`src/rtl/mjp_pkg.sv`:
```
// Shared Muk-jji-ppa definitions: move codes, player FSM states
// and small decode helpers used by the player port and game core.
package mjp_pkg;

  typedef enum logic [1:0] {
    ROCK     = 2'b00,
    SCISSORS = 2'b01,
    PAPER    = 2'b10,
    INVALID  = 2'b11
  } move_t;

  typedef enum logic [2:0] {
    IDLE     = 3'd0,
    DEBOUNCE = 3'd1,
    ARMED    = 3'd2,
    ISSUE    = 3'd3,
    RELEASE  = 3'd4
  } state_t;

  function automatic logic onehot3(
    input logic [2:0] b
  );
    return (b != 3'd0) &&
           ((b & (b - 3'd1)) == 3'd0);
  endfunction

  function automatic move_t btn2move(
    input logic [2:0] b
  );
    move_t m;
    unique case (b)
      3'b001:  m = ROCK;
      3'b010:  m = SCISSORS;
      3'b100:  m = PAPER;
      default: m = INVALID;
    endcase
    return m;
  endfunction

  // INVALID is never a legal generated move.
  function automatic move_t rnd2move(
    input logic [1:0] v
  );
    return (v == 2'b11) ? ROCK : move_t'(v);
  endfunction

endpackage

```
`src/rtl/mjp_lfsr8.sv`:
```
// Free-running 8-bit Fibonacci LFSR, x^8+x^6+x^5+x^4+1.
// Reusable as a CPU opponent source.
module mjp_lfsr8 (
  input  logic       CLK,
  input  logic       RST,
  input  logic [7:0] SEED,
  output logic [7:0] Q
);

  logic fb;

  assign fb = Q[7] ^ Q[5] ^ Q[4] ^ Q[3];

  always_ff @(posedge CLK) begin
    if (!RST) begin
      Q <= SEED;
    end else begin
      Q <= {Q[6:0], fb};
    end
  end

endmodule

```
`src/rtl/mjp_player_input.sv`:
```
// Move transmitter for one player port: debounced buttons or
// pseudo-random auto play, issued for one round per tick.
import mjp_pkg::*;

module mjp_player_input #(
  parameter int unsigned DEBOUNCE_CYCLES = 4,
  parameter logic [7:0]  LFSR_SEED       = 8'hA5
) (
  input  logic       CLK,
  input  logic       RST,
  input  logic [2:0] BTN,
  input  logic       AUTO,
  input  logic       ROUND_TICK,
  output logic [1:0] MOVE,
  output logic       MOVE_VALID,
  output logic       ERR
);

  logic [2:0] btn_s1;
  logic [2:0] sb;
  logic       auto_q;
  state_t     state;
  move_t      cand;
  logic [7:0] cnt;
  logic [8:0] cnt_nxt;
  logic [7:0] lfsr_q;
  logic       sb_one;
  logic       sb_multi;
  move_t      sb_move;
  move_t      rnd_move;
  logic       unused_lfsr;

  mjp_lfsr8 u_lfsr (
    .CLK  (CLK),
    .RST  (RST),
    .SEED (LFSR_SEED),
    .Q    (lfsr_q)
  );

  assign sb_one      = onehot3(sb);
  assign sb_multi    = (sb != 3'd0) && !sb_one;
  assign sb_move     = btn2move(sb);
  assign rnd_move    = rnd2move(lfsr_q[1:0]);
  assign cnt_nxt     = {1'b0, cnt} + 9'd1;
  assign unused_lfsr = ^lfsr_q[7:2];

  always_ff @(posedge CLK) begin
    if (!RST) begin
      btn_s1     <= 3'd0;
      sb         <= 3'd0;
      auto_q     <= 1'b0;
      state      <= IDLE;
      cand       <= ROCK;
      cnt        <= 8'd0;
      MOVE       <= INVALID;
      MOVE_VALID <= 1'b0;
      ERR        <= 1'b0;
    end else begin
      btn_s1     <= BTN;
      sb         <= btn_s1;
      auto_q     <= AUTO;
      MOVE       <= INVALID;
      MOVE_VALID <= 1'b0;
      ERR        <= 1'b0;

      // A mode flip drops anything pending, but an issuing
      // move is allowed to finish its round.
      if (state != ISSUE && auto_q != AUTO) begin
        state <= IDLE;
        cnt   <= 8'd0;
      end else begin
        unique case (state)
          IDLE: begin
            if (auto_q) begin
              if (ROUND_TICK) begin
                cand       <= rnd_move;
                MOVE       <= rnd_move;
                MOVE_VALID <= 1'b1;
                state      <= ISSUE;
              end
            end else if (sb_one) begin
              cand  <= sb_move;
              cnt   <= 8'd1;
              state <= DEBOUNCE;
            end else if (sb_multi) begin
              ERR <= 1'b1;
            end
          end

          DEBOUNCE: begin
            if (sb_one && sb_move == cand) begin
              cnt <= cnt_nxt[7:0];
              if (cnt_nxt >= 9'(DEBOUNCE_CYCLES)) begin
                state <= ARMED;
              end
            end else if (sb_one) begin
              cand <= sb_move;
              cnt  <= 8'd1;
            end else if (sb == 3'd0) begin
              cnt   <= 8'd0;
              state <= IDLE;
            end else begin
              ERR   <= 1'b1;
              cnt   <= 8'd0;
              state <= IDLE;
            end
          end

          ARMED: begin
            if (ROUND_TICK) begin
              MOVE       <= cand;
              MOVE_VALID <= 1'b1;
              cnt        <= 8'd0;
              state      <= ISSUE;
            end
          end

          ISSUE: begin
            state <= auto_q ? IDLE : RELEASE;
          end

          RELEASE: begin
            if (sb == 3'd0) begin
              state <= IDLE;
            end
          end

          default: begin
            cnt   <= 8'd0;
            state <= IDLE;
          end
        endcase
      end
    end
  end

endmodule

```
`config.mk`:
```
export PLATFORM = asap7
export DESIGN_NAME = mjp_player_input
export DESIGN_NICKNAME = d
export VERILOG_FILES = /design/src/rtl/mjp_pkg.sv /design/src/rtl/mjp_lfsr8.sv /design/src/rtl/mjp_player_input.sv
export SDC_FILE = /design/constraint.sdc
export NUM_CORES = 1
export LEC_CHECK = 0
export BUFFER_PORTS_ARGS = -buffer_cell BUFx2_ASAP7_75t_R
export CAP_MARGIN = 20
export CELL_PAD_IN_SITES_DETAIL_PLACEMENT = 0
export CELL_PAD_IN_SITES_GLOBAL_PLACEMENT = 1
export CORE_UTILIZATION = 40
export CORNER = WC
export DETAILED_ROUTE_END_ITERATION = 10
export PLACE_DENSITY = 0.73
export SYNTH_ARGS = -nofsm -noshare
export SYNTH_HDL_FRONTEND = slang
export SYNTH_SLANG_ARGS = --single-unit
```
`constraint.sdc`:
```
# times in ps, capacitances in fF
create_clock -name CLK -period 908 [get_ports CLK]
set_clock_uncertainty 15 [all_clocks]
set_input_delay 0 -clock CLK [delete_from_list [all_inputs] [get_ports CLK]]
set_output_delay 0 -clock CLK [all_outputs]
set_load 2 [all_outputs]
```
==> out/metrics.csv, run 1 <==
metric,value,unit
synth_warnings,1,
yosysTopAreaCell,DFFHQNx1,
routed_wl,365,um
period_share,0.5797,
die_h,9.615,um
cp.depth,6,
yosysMostFrequentCell,DFFHQNx1,
io_pins,11,
worst_r2r_path_depth,6,
synth_common_cells,"32 x DFFHQNx1, 25 x INVx1, 16 x AND2x2, 16 x AO21x1, 16 x NAND2x1",
place.gp.congestion,0.5172,
fin_tns_setup,0,ps
clkSinkCount,32,
cts_buffers,5,
die_w,9.615,um
h-tree-depth,2,
grt_first_pass_wirelength,611,um
cpPeakStageDelay,138,ps
fmax,1.900,GHz
multi_input_area,11.74,sq um
status,"finished, final reports clean",
cp_num_buf_inv,1,
initial_core_util,0.4209,
yosysSeqAreaShare,0.4023,
start_kind,flip-flop,
netlist.area_leader.share,0.4023,
drt-initial-drc-count,28,
cp_top_family,flip-flops,
drcViolationCount,0,
avgSynthCellArea,0.1261,sq um
grt_pass1_vias,1484,
leakagePower,0.3118,uW
firstDrtPassIters,2,
track_usage,0.05265,
cts_resized,0,
clkTransAtPathRegs,49,ps
p_per_area,2570,nW/um^2
vias,1559,
reg2reg_slack,382,ps
clockBufferDepth,2,
port_buffers,10,
cp_data_arrival_time,568,ps
relSlewSlack,0.5956,
cp_cell_sequence,INVx1 -> AO21x1 -> AO32x1 -> OR5x1 -> XOR2x2 -> AND2x4,
clock_latency,77,ps
finish.utilization,0.4786,
worstSetupPathType,reg2reg,
syn_nets,191,
antennaDiodeCount,0,
syn-instance-count,184,
cts_tree,done,
critPathLaunch,state[1]$_SDFFE_PP0P_,
slew_viol_final,0,
fin_cells,262,
slowest_stage,DFFHQNx1,
ys_types,25,
num_rows,27,
cap_violations,0,
fillCellCount,281,
end_kind,flip-flop,
grt_setup_unrepaired,no,
cts_setup_buffers,0,
synth_seq_cells,32,
dp_hpwl,262.6,um
hold_viol,0,
worstHoldPathType,in2reg,
grt_max_degree,13,
ant_nets,0,
regArea,9.331,sq um
r2r-end,cnt[4]$_SDFFE_PP0P_,
synth-main-ff-cell,DFFHQNx1,
drive_gt1_frac,0.3702,
cp_max_fo,12,
coreArea,55.11,sq um
area_delta_synth_final,13.70,%
peakVddDrop,0.5804,mV
crit_required,949,ps
wire_per_inst,1.393,um
tightest_slew,129.4,ps
fin_crit,526.4,ps
grt_overflow,0,
r2r_start,state[1]$_SDFFE_PP0P_,
dieArea,92.45,sq um
fin_nets,214,
power.total,67.80,uW
dp_cells,237,
setup_viol,0,
cts_root_buf,BUFx2,
synth_area_leaders,"DFFHQNx1 40%, AND2x2 6.0%, AO21x1 6.0%, NAND2x1 6.0%, OA211x2 5.5%",
endpoint,cnt[4]$_SDFFE_PP0P_,
drt-vias-per-instance,5.950,
async_flop_share,0,
syn-cell-area,23.20,sq um
metal layers:
| layer | routed length (um) | global-route usage |
|---|---|---|
| M4 | 28 | 0.02235 |
| M6 | 0 | 0 |
| M2 | 155 | 0.1133 |
| M5 | 5 | 0.01286 |
| M7 | 0 | 0 |
| M3 | 175 | 0.1071 |
flip-flops by register name (all words and copies together), names as in the netlist, 2 cells and up:
name and count:
state 3, sb 3, cnt 8, cand 2, MOVE 2, btn_s1 3, u_lfsr.Q 8
logic make-up (layout without fill, tap and decap cells):
group | count (synthesis) | count (layout) | synth area share
compound gates | 47 | 47 | 0.2124
xor+xnor | 7 | 7 | 0.04903
buf+inv | 36 | 60 | 0.09177
flops | 32 | 32 | 0.4023
simple gates | 62 | 62 | 0.2445
area by class of cell:
| class | instances | share of cell area |
|---|---|---|
| multi-input combinational | 116 | 0.4450 |
| sequential | 32 | 0.3538 |
| timing repair buffer | 27 | 0.07463 |
| tap | 54 | 0.05970 |
| inverter | 25 | 0.04146 |
| clock buffer | 7 | 0.02266 |
| clock inverter | 1 | 0.002764 |
report_power, final:
part | switching [uW] | leakage [uW] | internal [uW]
registers | 1.80 | 0.0896 | 34.6
logic | 5.48 | 0.213 | 6.34
clock network | 11.4 | 0.00955 | 7.88
total | 18.7 | 0.312 | 48.8
worst register-to-register path, stage delays in order (launching register included):
cell and delay (ps):
DFFHQNx1 138, INVx1 59, AO21x1 43, AO32x1 77, OR5x1 91, XOR2x2 57, AND2x4 26
placed cells by master, fill, tap and decap left out, types with 5 or more instances in the layout:
| master | synthesis | layout |
|---|---|---|
| DFFHQNx1 | 32 | 32 |
| BUFx2 | 7 | 32 |
| AND3x1 | 12 | 12 |
| AOI21x1 | 5 | 5 |
| AO21x1 | 16 | 16 |
| OAI21x1 | 6 | 6 |
| NAND2x1 | 16 | 16 |
| INVx1 | 25 | 25 |
| OA21x2 | 6 | 6 |
| OA211x2 | 11 | 11 |
| XOR2x2 | 5 | 5 |
| AND2x2 | 16 | 16 |
metrics by stage:
step / setup WS, ps / instance area [sq um] / hold WS (ps)
2_1_floorplan: 439.5 / 23.20 / -5.375
3_3_place_gp: 400.5 / 24.47 / 20.60
3_5_place_dp: 391.4 / 24.47 / 20.65
4_1_cts: 383.9 / 26.30 / 0.1903
5_1_grt: 362.0 / 26.38 / 6.011
6_report: 381.6 / 26.38 / 11.10
how the worst min path moves through the flow:
| stage | start | to | slack [ps] | cells past startpoint |
|---|---|---|---|---|
| after CTS | ROUND_TICK | MOVE_VALID$_SDFF_PP0_ | 0.2 | 3 |
| after detailed placement | BTN[1] | btn_s1[1]$_SDFF_PN0_ | 21 | 2 |
| final | BTN[1] | btn_s1[1]$_SDFF_PN0_ | 11 | 5 |
| after global placement | BTN[2] | btn_s1[2]$_SDFF_PN0_ | 21 | 2 |
| after global routing | BTN[0] | btn_s1[0]$_SDFF_PN0_ | 6 | 5 |
| after floorplan | RST | auto_q$_SDFF_PN0_ | -5 | 1 |
what timing repair did:
item                                    4_1_cts  5_1_grt
endpoints found under the hold margin        22        1
hold buffers                                 16        1
endpoints found under the setup margin        0        0
No activity file was read; power rests on OpenSTA's default activity.
==> run 2: changes to the inputs <==
- PLACE_DENSITY: 0.73 -> 0.75
- clock period: 908 -> 460 ps (I/O delays scaled with it)
==> out/metrics.csv, run 2 (same netlist as run 1, synthesis figures left out) <==
metric,value,unit,change
fin_nets,229,,+7.0%
vias,1604,,+2.9%
cap_violations,0,,unchanged
start_kind,flip-flop,,
cp_data_arrival_time,499,ps,-69 ps
cp_max_fo,6,,-6
die_w,9.615,um,unchanged
drt-initial-drc-count,50,,+79%
area_delta_synth_final,18.23,%,
worst_r2r_path_depth,6,,unchanged
use_m2,0.1094,,-0.003887
period_share,0.9923,,+0.4126
track_usage,0.05648,,+0.003834
clockBufferDepth,2,,unchanged
cts_root_buf,BUFx2,,
crit_required,502,ps,-447 ps
relSlewSlack,0.7138,,+0.1182
fin_crit,456.5,ps,-69.92 ps
clkTransAtPathRegs,43,ps,-6 ps
place_area,25.41,sq um,+3.9%
antennaDiodeCount,0,,unchanged
peakVddDrop,1.199,mV,+110%
grt_use_m3,0.1246,,+0.01755
tightest_slew,91.60,ps,-37.81 ps
h-tree-depth,2,,unchanged
grt_pass1_vias,1628,,+9.7%
r2r-end,cnt[4]$_SDFFE_PP0P_,,
worstSetupPathType,reg2reg,,
slew_viol_final,0,,unchanged
final_cell_mix,"46 x BUFx2, 32 x DFFHQNx1, 24 x INVx1",,
grt_setup_unrepaired,yes,,
clock_latency,76,ps,about the same
fin_tns_setup,0,ps,unchanged
drive_gt1_frac,0.4144,,+0.04422
worstHoldPathType,in2reg,,
grt_busiest_layer,M3,,
cts_tree,done,,
dp_hpwl,289.5,um,+10%
setup_viol,0,,unchanged
dieArea,92.45,sq um,unchanged
grt_first_pass_wirelength,656,um,+7.4%
endpoint,cnt[4]$_SDFFE_PP0P_,,
clkSinkCount,32,,unchanged
num_rows,27,,unchanged
gr-usage-m4,0.02144,,-0.0009124
die_h,9.615,um,unchanged
r2r_start,sb[0]$_SDFF_PN0_,,
final_common_cell,BUFx2,,
initial_core_util,0.4209,,unchanged
routed_wl,380,um,+4.1%
hold_viol,0,,unchanged
status,"finished, final reports clean",,
wire_per_inst,1.377,um,-1.2%
port_buffers,10,,unchanged
drcViolationCount,0,,unchanged
ant_nets,0,,unchanged
reg_top3,"cnt x8, u_lfsr.Q x8",,
leakagePower,0.3313,uW,+6.3%
fmax,2.191,GHz,+15%
reg2reg_slack,4,ps,-378 ps
coreArea,55.11,sq um,unchanged
p_per_area,4864,nW/um^2,+89%
cts_buffers,5,,unchanged
grt_overflow,0,,unchanged
drt-vias-per-instance,5.812,,-2.3%
io_pins,11,,unchanged
place.gp.congestion,0.5291,,+2.3%
critPathLaunch,sb[0]$_SDFF_PN0_,,
power.total,133.4,uW,+97%
grt_max_degree,12,,-1
end_kind,flip-flop,,
firstDrtPassIters,3,,+1
fin_area,27.43,sq um,+4.0%
## run 2: worst min-delay path by stage
stage / cells after the start / startpoint / endpoint / slack, ps
after floorplan: 1 / RST / auto_q$_SDFF_PN0_ / -5
after global placement: 2 / BTN[2] / btn_s1[2]$_SDFF_PN0_ / 20
after detailed placement: 2 / BTN[2] / btn_s1[2]$_SDFF_PN0_ / 21
after CTS: 3 / ROUND_TICK / MOVE_VALID$_SDFF_PP0_ / 0.09
after global routing: 5 / BTN[2] / btn_s1[2]$_SDFF_PN0_ / 8
final: 5 / BTN[2] / btn_s1[2]$_SDFF_PN0_ / 12
## run 2: worst max-delay path, stage by stage, from the launching register on
cell,delay (ps)
DFFHQNx1,112
XNOR2x1,47
AO21x1,39
AO32x1,64
OR5x1,80
XOR2x2,56
AND2x4,26
## run 2: power by group
| part | switching [uW] | internal (uW) | total (uW) | leakage (uW) |
|---|---|---|---|---|
| clock | 21.0 | 14.8 | 35.9 | 0.00849 |
| sequential | 2.91 | 68.3 | 71.3 | 0.0896 |
| combinational | 12.0 | 14.0 | 26.3 | 0.233 |
## run 2: cell type report
| class | count | area, sq um |
|---|---|---|
| Clock buffer | 7 | 0.5978 |
| Inverter | 25 | 1.108 |
| Multi-Input combinational cell | 116 | 11.74 |
| Fill cell | 283 | 27.69 |
| Timing Repair Buffer | 42 | 3.076 |
| Sequential cell | 32 | 9.331 |
| Tap cell | 54 | 1.575 |
## run 2: metrics by stage
step / cells / setup WS, ps / utilization / hold slack [ps]
finish: 276 / 3.520 / 0.4976 / 12.47
global route: 276 / -9.659 / 0.4976 / 7.700
CTS: 274 / 0.1520 / 0.4947 / 0.08718
detailed placement: 250 / -5.506 / 0.4611 / 20.73
global placement: 250 / 4.009 / 0.4611 / 20.43
floorplan: 184 / 0.7890 / - / -5.375
## run 2: what timing repair did
item | CTS | global route
pin swaps | 0 | 3
hold buffers | 15 | 2
setup buffers | 2 | 0
endpoints found under the hold margin | 22 | 4
setup endpoints to repair | 3 | 7
resized for setup | 0 | 1
## run 2: routing by layer
| metal | up-vias | routed length (um) |
|---|---|---|
| M6 | 0 | 0 |
| M5 | 0 | 8 |
| M2 | 853 | 143 |
| M4 | 11 | 22 |
| M1 | 690 | - |
| M7 | - | 0 |
| M3 | 50 | 205 |
==> run 3: changes to the inputs <==
- CELL_PAD_IN_SITES_DETAIL_PLACEMENT: 0 -> unset
- CELL_PAD_IN_SITES_GLOBAL_PLACEMENT: 1 -> unset
- PLACE_DENSITY: 0.75 -> 0.64
- SYNTH_HIERARCHICAL: unset -> 1
- SYNTH_MINIMUM_KEEP_SIZE: unset -> 0
==> out/metrics.csv, run 3 <==
metric,value,unit,change
status,"finished, final reports clean",,
cts_resized,0,,unchanged
grt_first_pass_wirelength,657,um,+0.15%
gr-usage-m4,0.02164,,+0.0001980
syn-cell-area,24.54,sq um,+5.8%
fin_tns_setup,0,ps,unchanged
place.gp.congestion,0.5169,,-2.3%
swShare,0.2676,,-0.001748
start_kind,flip-flop,,
p_per_area,4864,nW/um^2,about the same
reg_top3,"cnt x8, u_lfsr/Q x8",,
peakVddDrop,1.024,mV,-15%
timing.final.ws_setup,13.42,ps,+9.898 ps
port_buffers,10,,unchanged
fin_nets,250,,+9.2%
sequentialPowerShare,0.503,,-0.031
clockBufferDepth,2,,unchanged
grt_setup_unrepaired,no,,
pwr-share-comb,0.216,,+0.019
crit_required,499,ps,-4 ps
track_usage,0.05170,,-0.004785
syn-instance-count,199,,+8.2%
dieArea,96.67,sq um,+4.6%
drive_gt1_frac,0.4262,,+0.01182
clock_latency,76,ps,about the same
drt-vias-per-instance,5.643,,-2.9%
firstDrtPassIters,3,,unchanged
cts_buffers,5,,unchanged
fmax,2.239,GHz,+2.2%
io_pins,11,,unchanged
routed_wl,369,um,-2.9%
relSlewSlack,0.7179,,+0.004128
intPower,103.0,uW,+6.0%
place_ws,11.19,ps,+16.69 ps
tightest_slew,90.27,ps,-1.321 ps
dp_hpwl,274.9,um,-5.0%
fin_crit,446.6,ps,-9.898 ps
final_common_cell,BUFx2,,
fillCellCount,317,,+12%
cts_root_buf,BUFx2,,
grt_use_m3,0.1044,,-0.02018
clkSinkCount,32,,unchanged
grt_pass1_vias,1646,,+1.1%
setup_viol,0,,unchanged
cts_tree,done,,
avgSynthCellArea,0.1233,sq um,-2.2%
drcViolationCount,0,,unchanged
grt_busiest_layer,M2,,
period_share,0.9708,,-0.02152
cap_violations,0,,unchanged
use_m2,0.1085,,-0.0009094
die_w,9.832,um,+2.3%
worstHoldPathType,in2reg,,
vias,1693,,+5.5%
slew_viol_final,0,,unchanged
whs,8.184,ps,-4.287 ps
coreArea,58.79,sq um,+6.7%
end_kind,flip-flop,,
worstSetupPathType,reg2reg,,
area_delta_synth_final,18.24,%,about the same
finish.utilization,0.4936,,-0.004067
num_rows,28,,+3.7%
wire_per_inst,1.230,um,-11%
final_cell_mix,"49 x BUFx2, 32 x DFFHQNx1, 29 x INVx1",,
drt-initial-drc-count,21,,-58%
synth_warnings,33,,+32
cp_max_fo,6,,unchanged
power_frac_clock,0.281,,+0.012
cp_cell_sequence,BUFx3 -> INVx5 -> OA211x2 -> AO21x2 -> OR5x2 -> XOR2x2 -> AND2x2,,
antennaDiodeCount,0,,unchanged
leakagePower,0.3542,uW,+6.9%
grt_max_degree,20,,+8
cp_data_arrival_time,485,ps,-14 ps
hold_viol,0,,unchanged
h-tree-depth,2,,unchanged
slowest_stage,OR5x2,,
die_h,9.832,um,+2.3%
grt_overflow,0,,unchanged
p_switching,37.77,uW,+5.1%
clkTransAtPathRegs,49,ps,+6 ps
ant_nets,0,,unchanged
cpPeakStageDelay,89,ps,-24 ps
initial_core_util,0.4174,,-0.003501
run 3: timing repair:
action,CTS,global route
hold endpoints to repair,15,0
setup endpoints to repair,1,3
setup buffers,1,1
hold buffers,18,0
run 3: final timing paths:
path / from / endpoint / slack, ps / depth (start not counted)
min reg2reg: btn_s1[2]$_SDFF_PN0_ / sb[2]$_SDFF_PN0_ / 75 / 2
min: BTN[2] / btn_s1[2]$_SDFF_PN0_ / 8 / 5
max reg2reg: state[1]$_SDFFE_PP0P_ / cnt[7]$_SDFFE_PP0P_ / 13 / 7
max: state[1]$_SDFFE_PP0P_ / cnt[7]$_SDFFE_PP0P_ / 13 / 7
run 3: final cells by class:
cell class / instances / area, sq um / share of cell area
Timing Repair Buffer: 44 / 3.222 / 0.1111
Tie cell: 8 / 0.3499 / 0.01206
Tap cell: 56 / 1.633 / 0.05628
Multi-Input combinational cell: 120 / 12.28 / 0.4231
Inverter: 32 / 1.487 / 0.05126
Sequential cell: 32 / 9.331 / 0.3216
Clock buffer: 7 / 0.6415 / 0.02211
Clock inverter: 1 / 0.07290 / 0.002513
run 3: worst max-delay path: cells and delay by family (launching register included):
kind            cells  cell delay (ps)
compound gates      2              106
xor+xnor            1               54
buf+inv             2               45
flops               1               88
simple gates        2              116
run 3: power by group through the flow:
| stage | sequential (uW) | clock [uW] | combinational, uW |
|---|---|---|---|
| final | 71.0 | 39.6 | 30.4 |
| after global routing | 71.3 | 42.1 | 32.2 |
| after CTS | 71.0 | 40.5 | 30.3 |
| after detailed placement | 73.8 | 0 | 28.2 |
| after global placement | 73.8 | 0 | 28.3 |
| after floorplan | 73.6 | 0 | 25.4 |
run 3: stage by stage:
stage,total power [uW],cell area [sq um],cells
after CTS,141.9,28.94,299
final,141.1,29.01,300
after detailed placement,101.9,26.83,272
after floorplan,98.95,24.82,205
after global routing,145.6,29.01,300
after global placement,102.1,26.83,272
run 3: layer usage:
metal | routed length [um] | share of wire | vias to the layer above
M4 | 24 | 0.065 | 11
M3 | 184 | 0.50 | 67
M6 | 0 | 0 | 0
M1 | - | - | 735
M7 | 0 | 0 | -
M2 | 152 | 0.41 | 880
M5 | 8 | 0.022 | 0
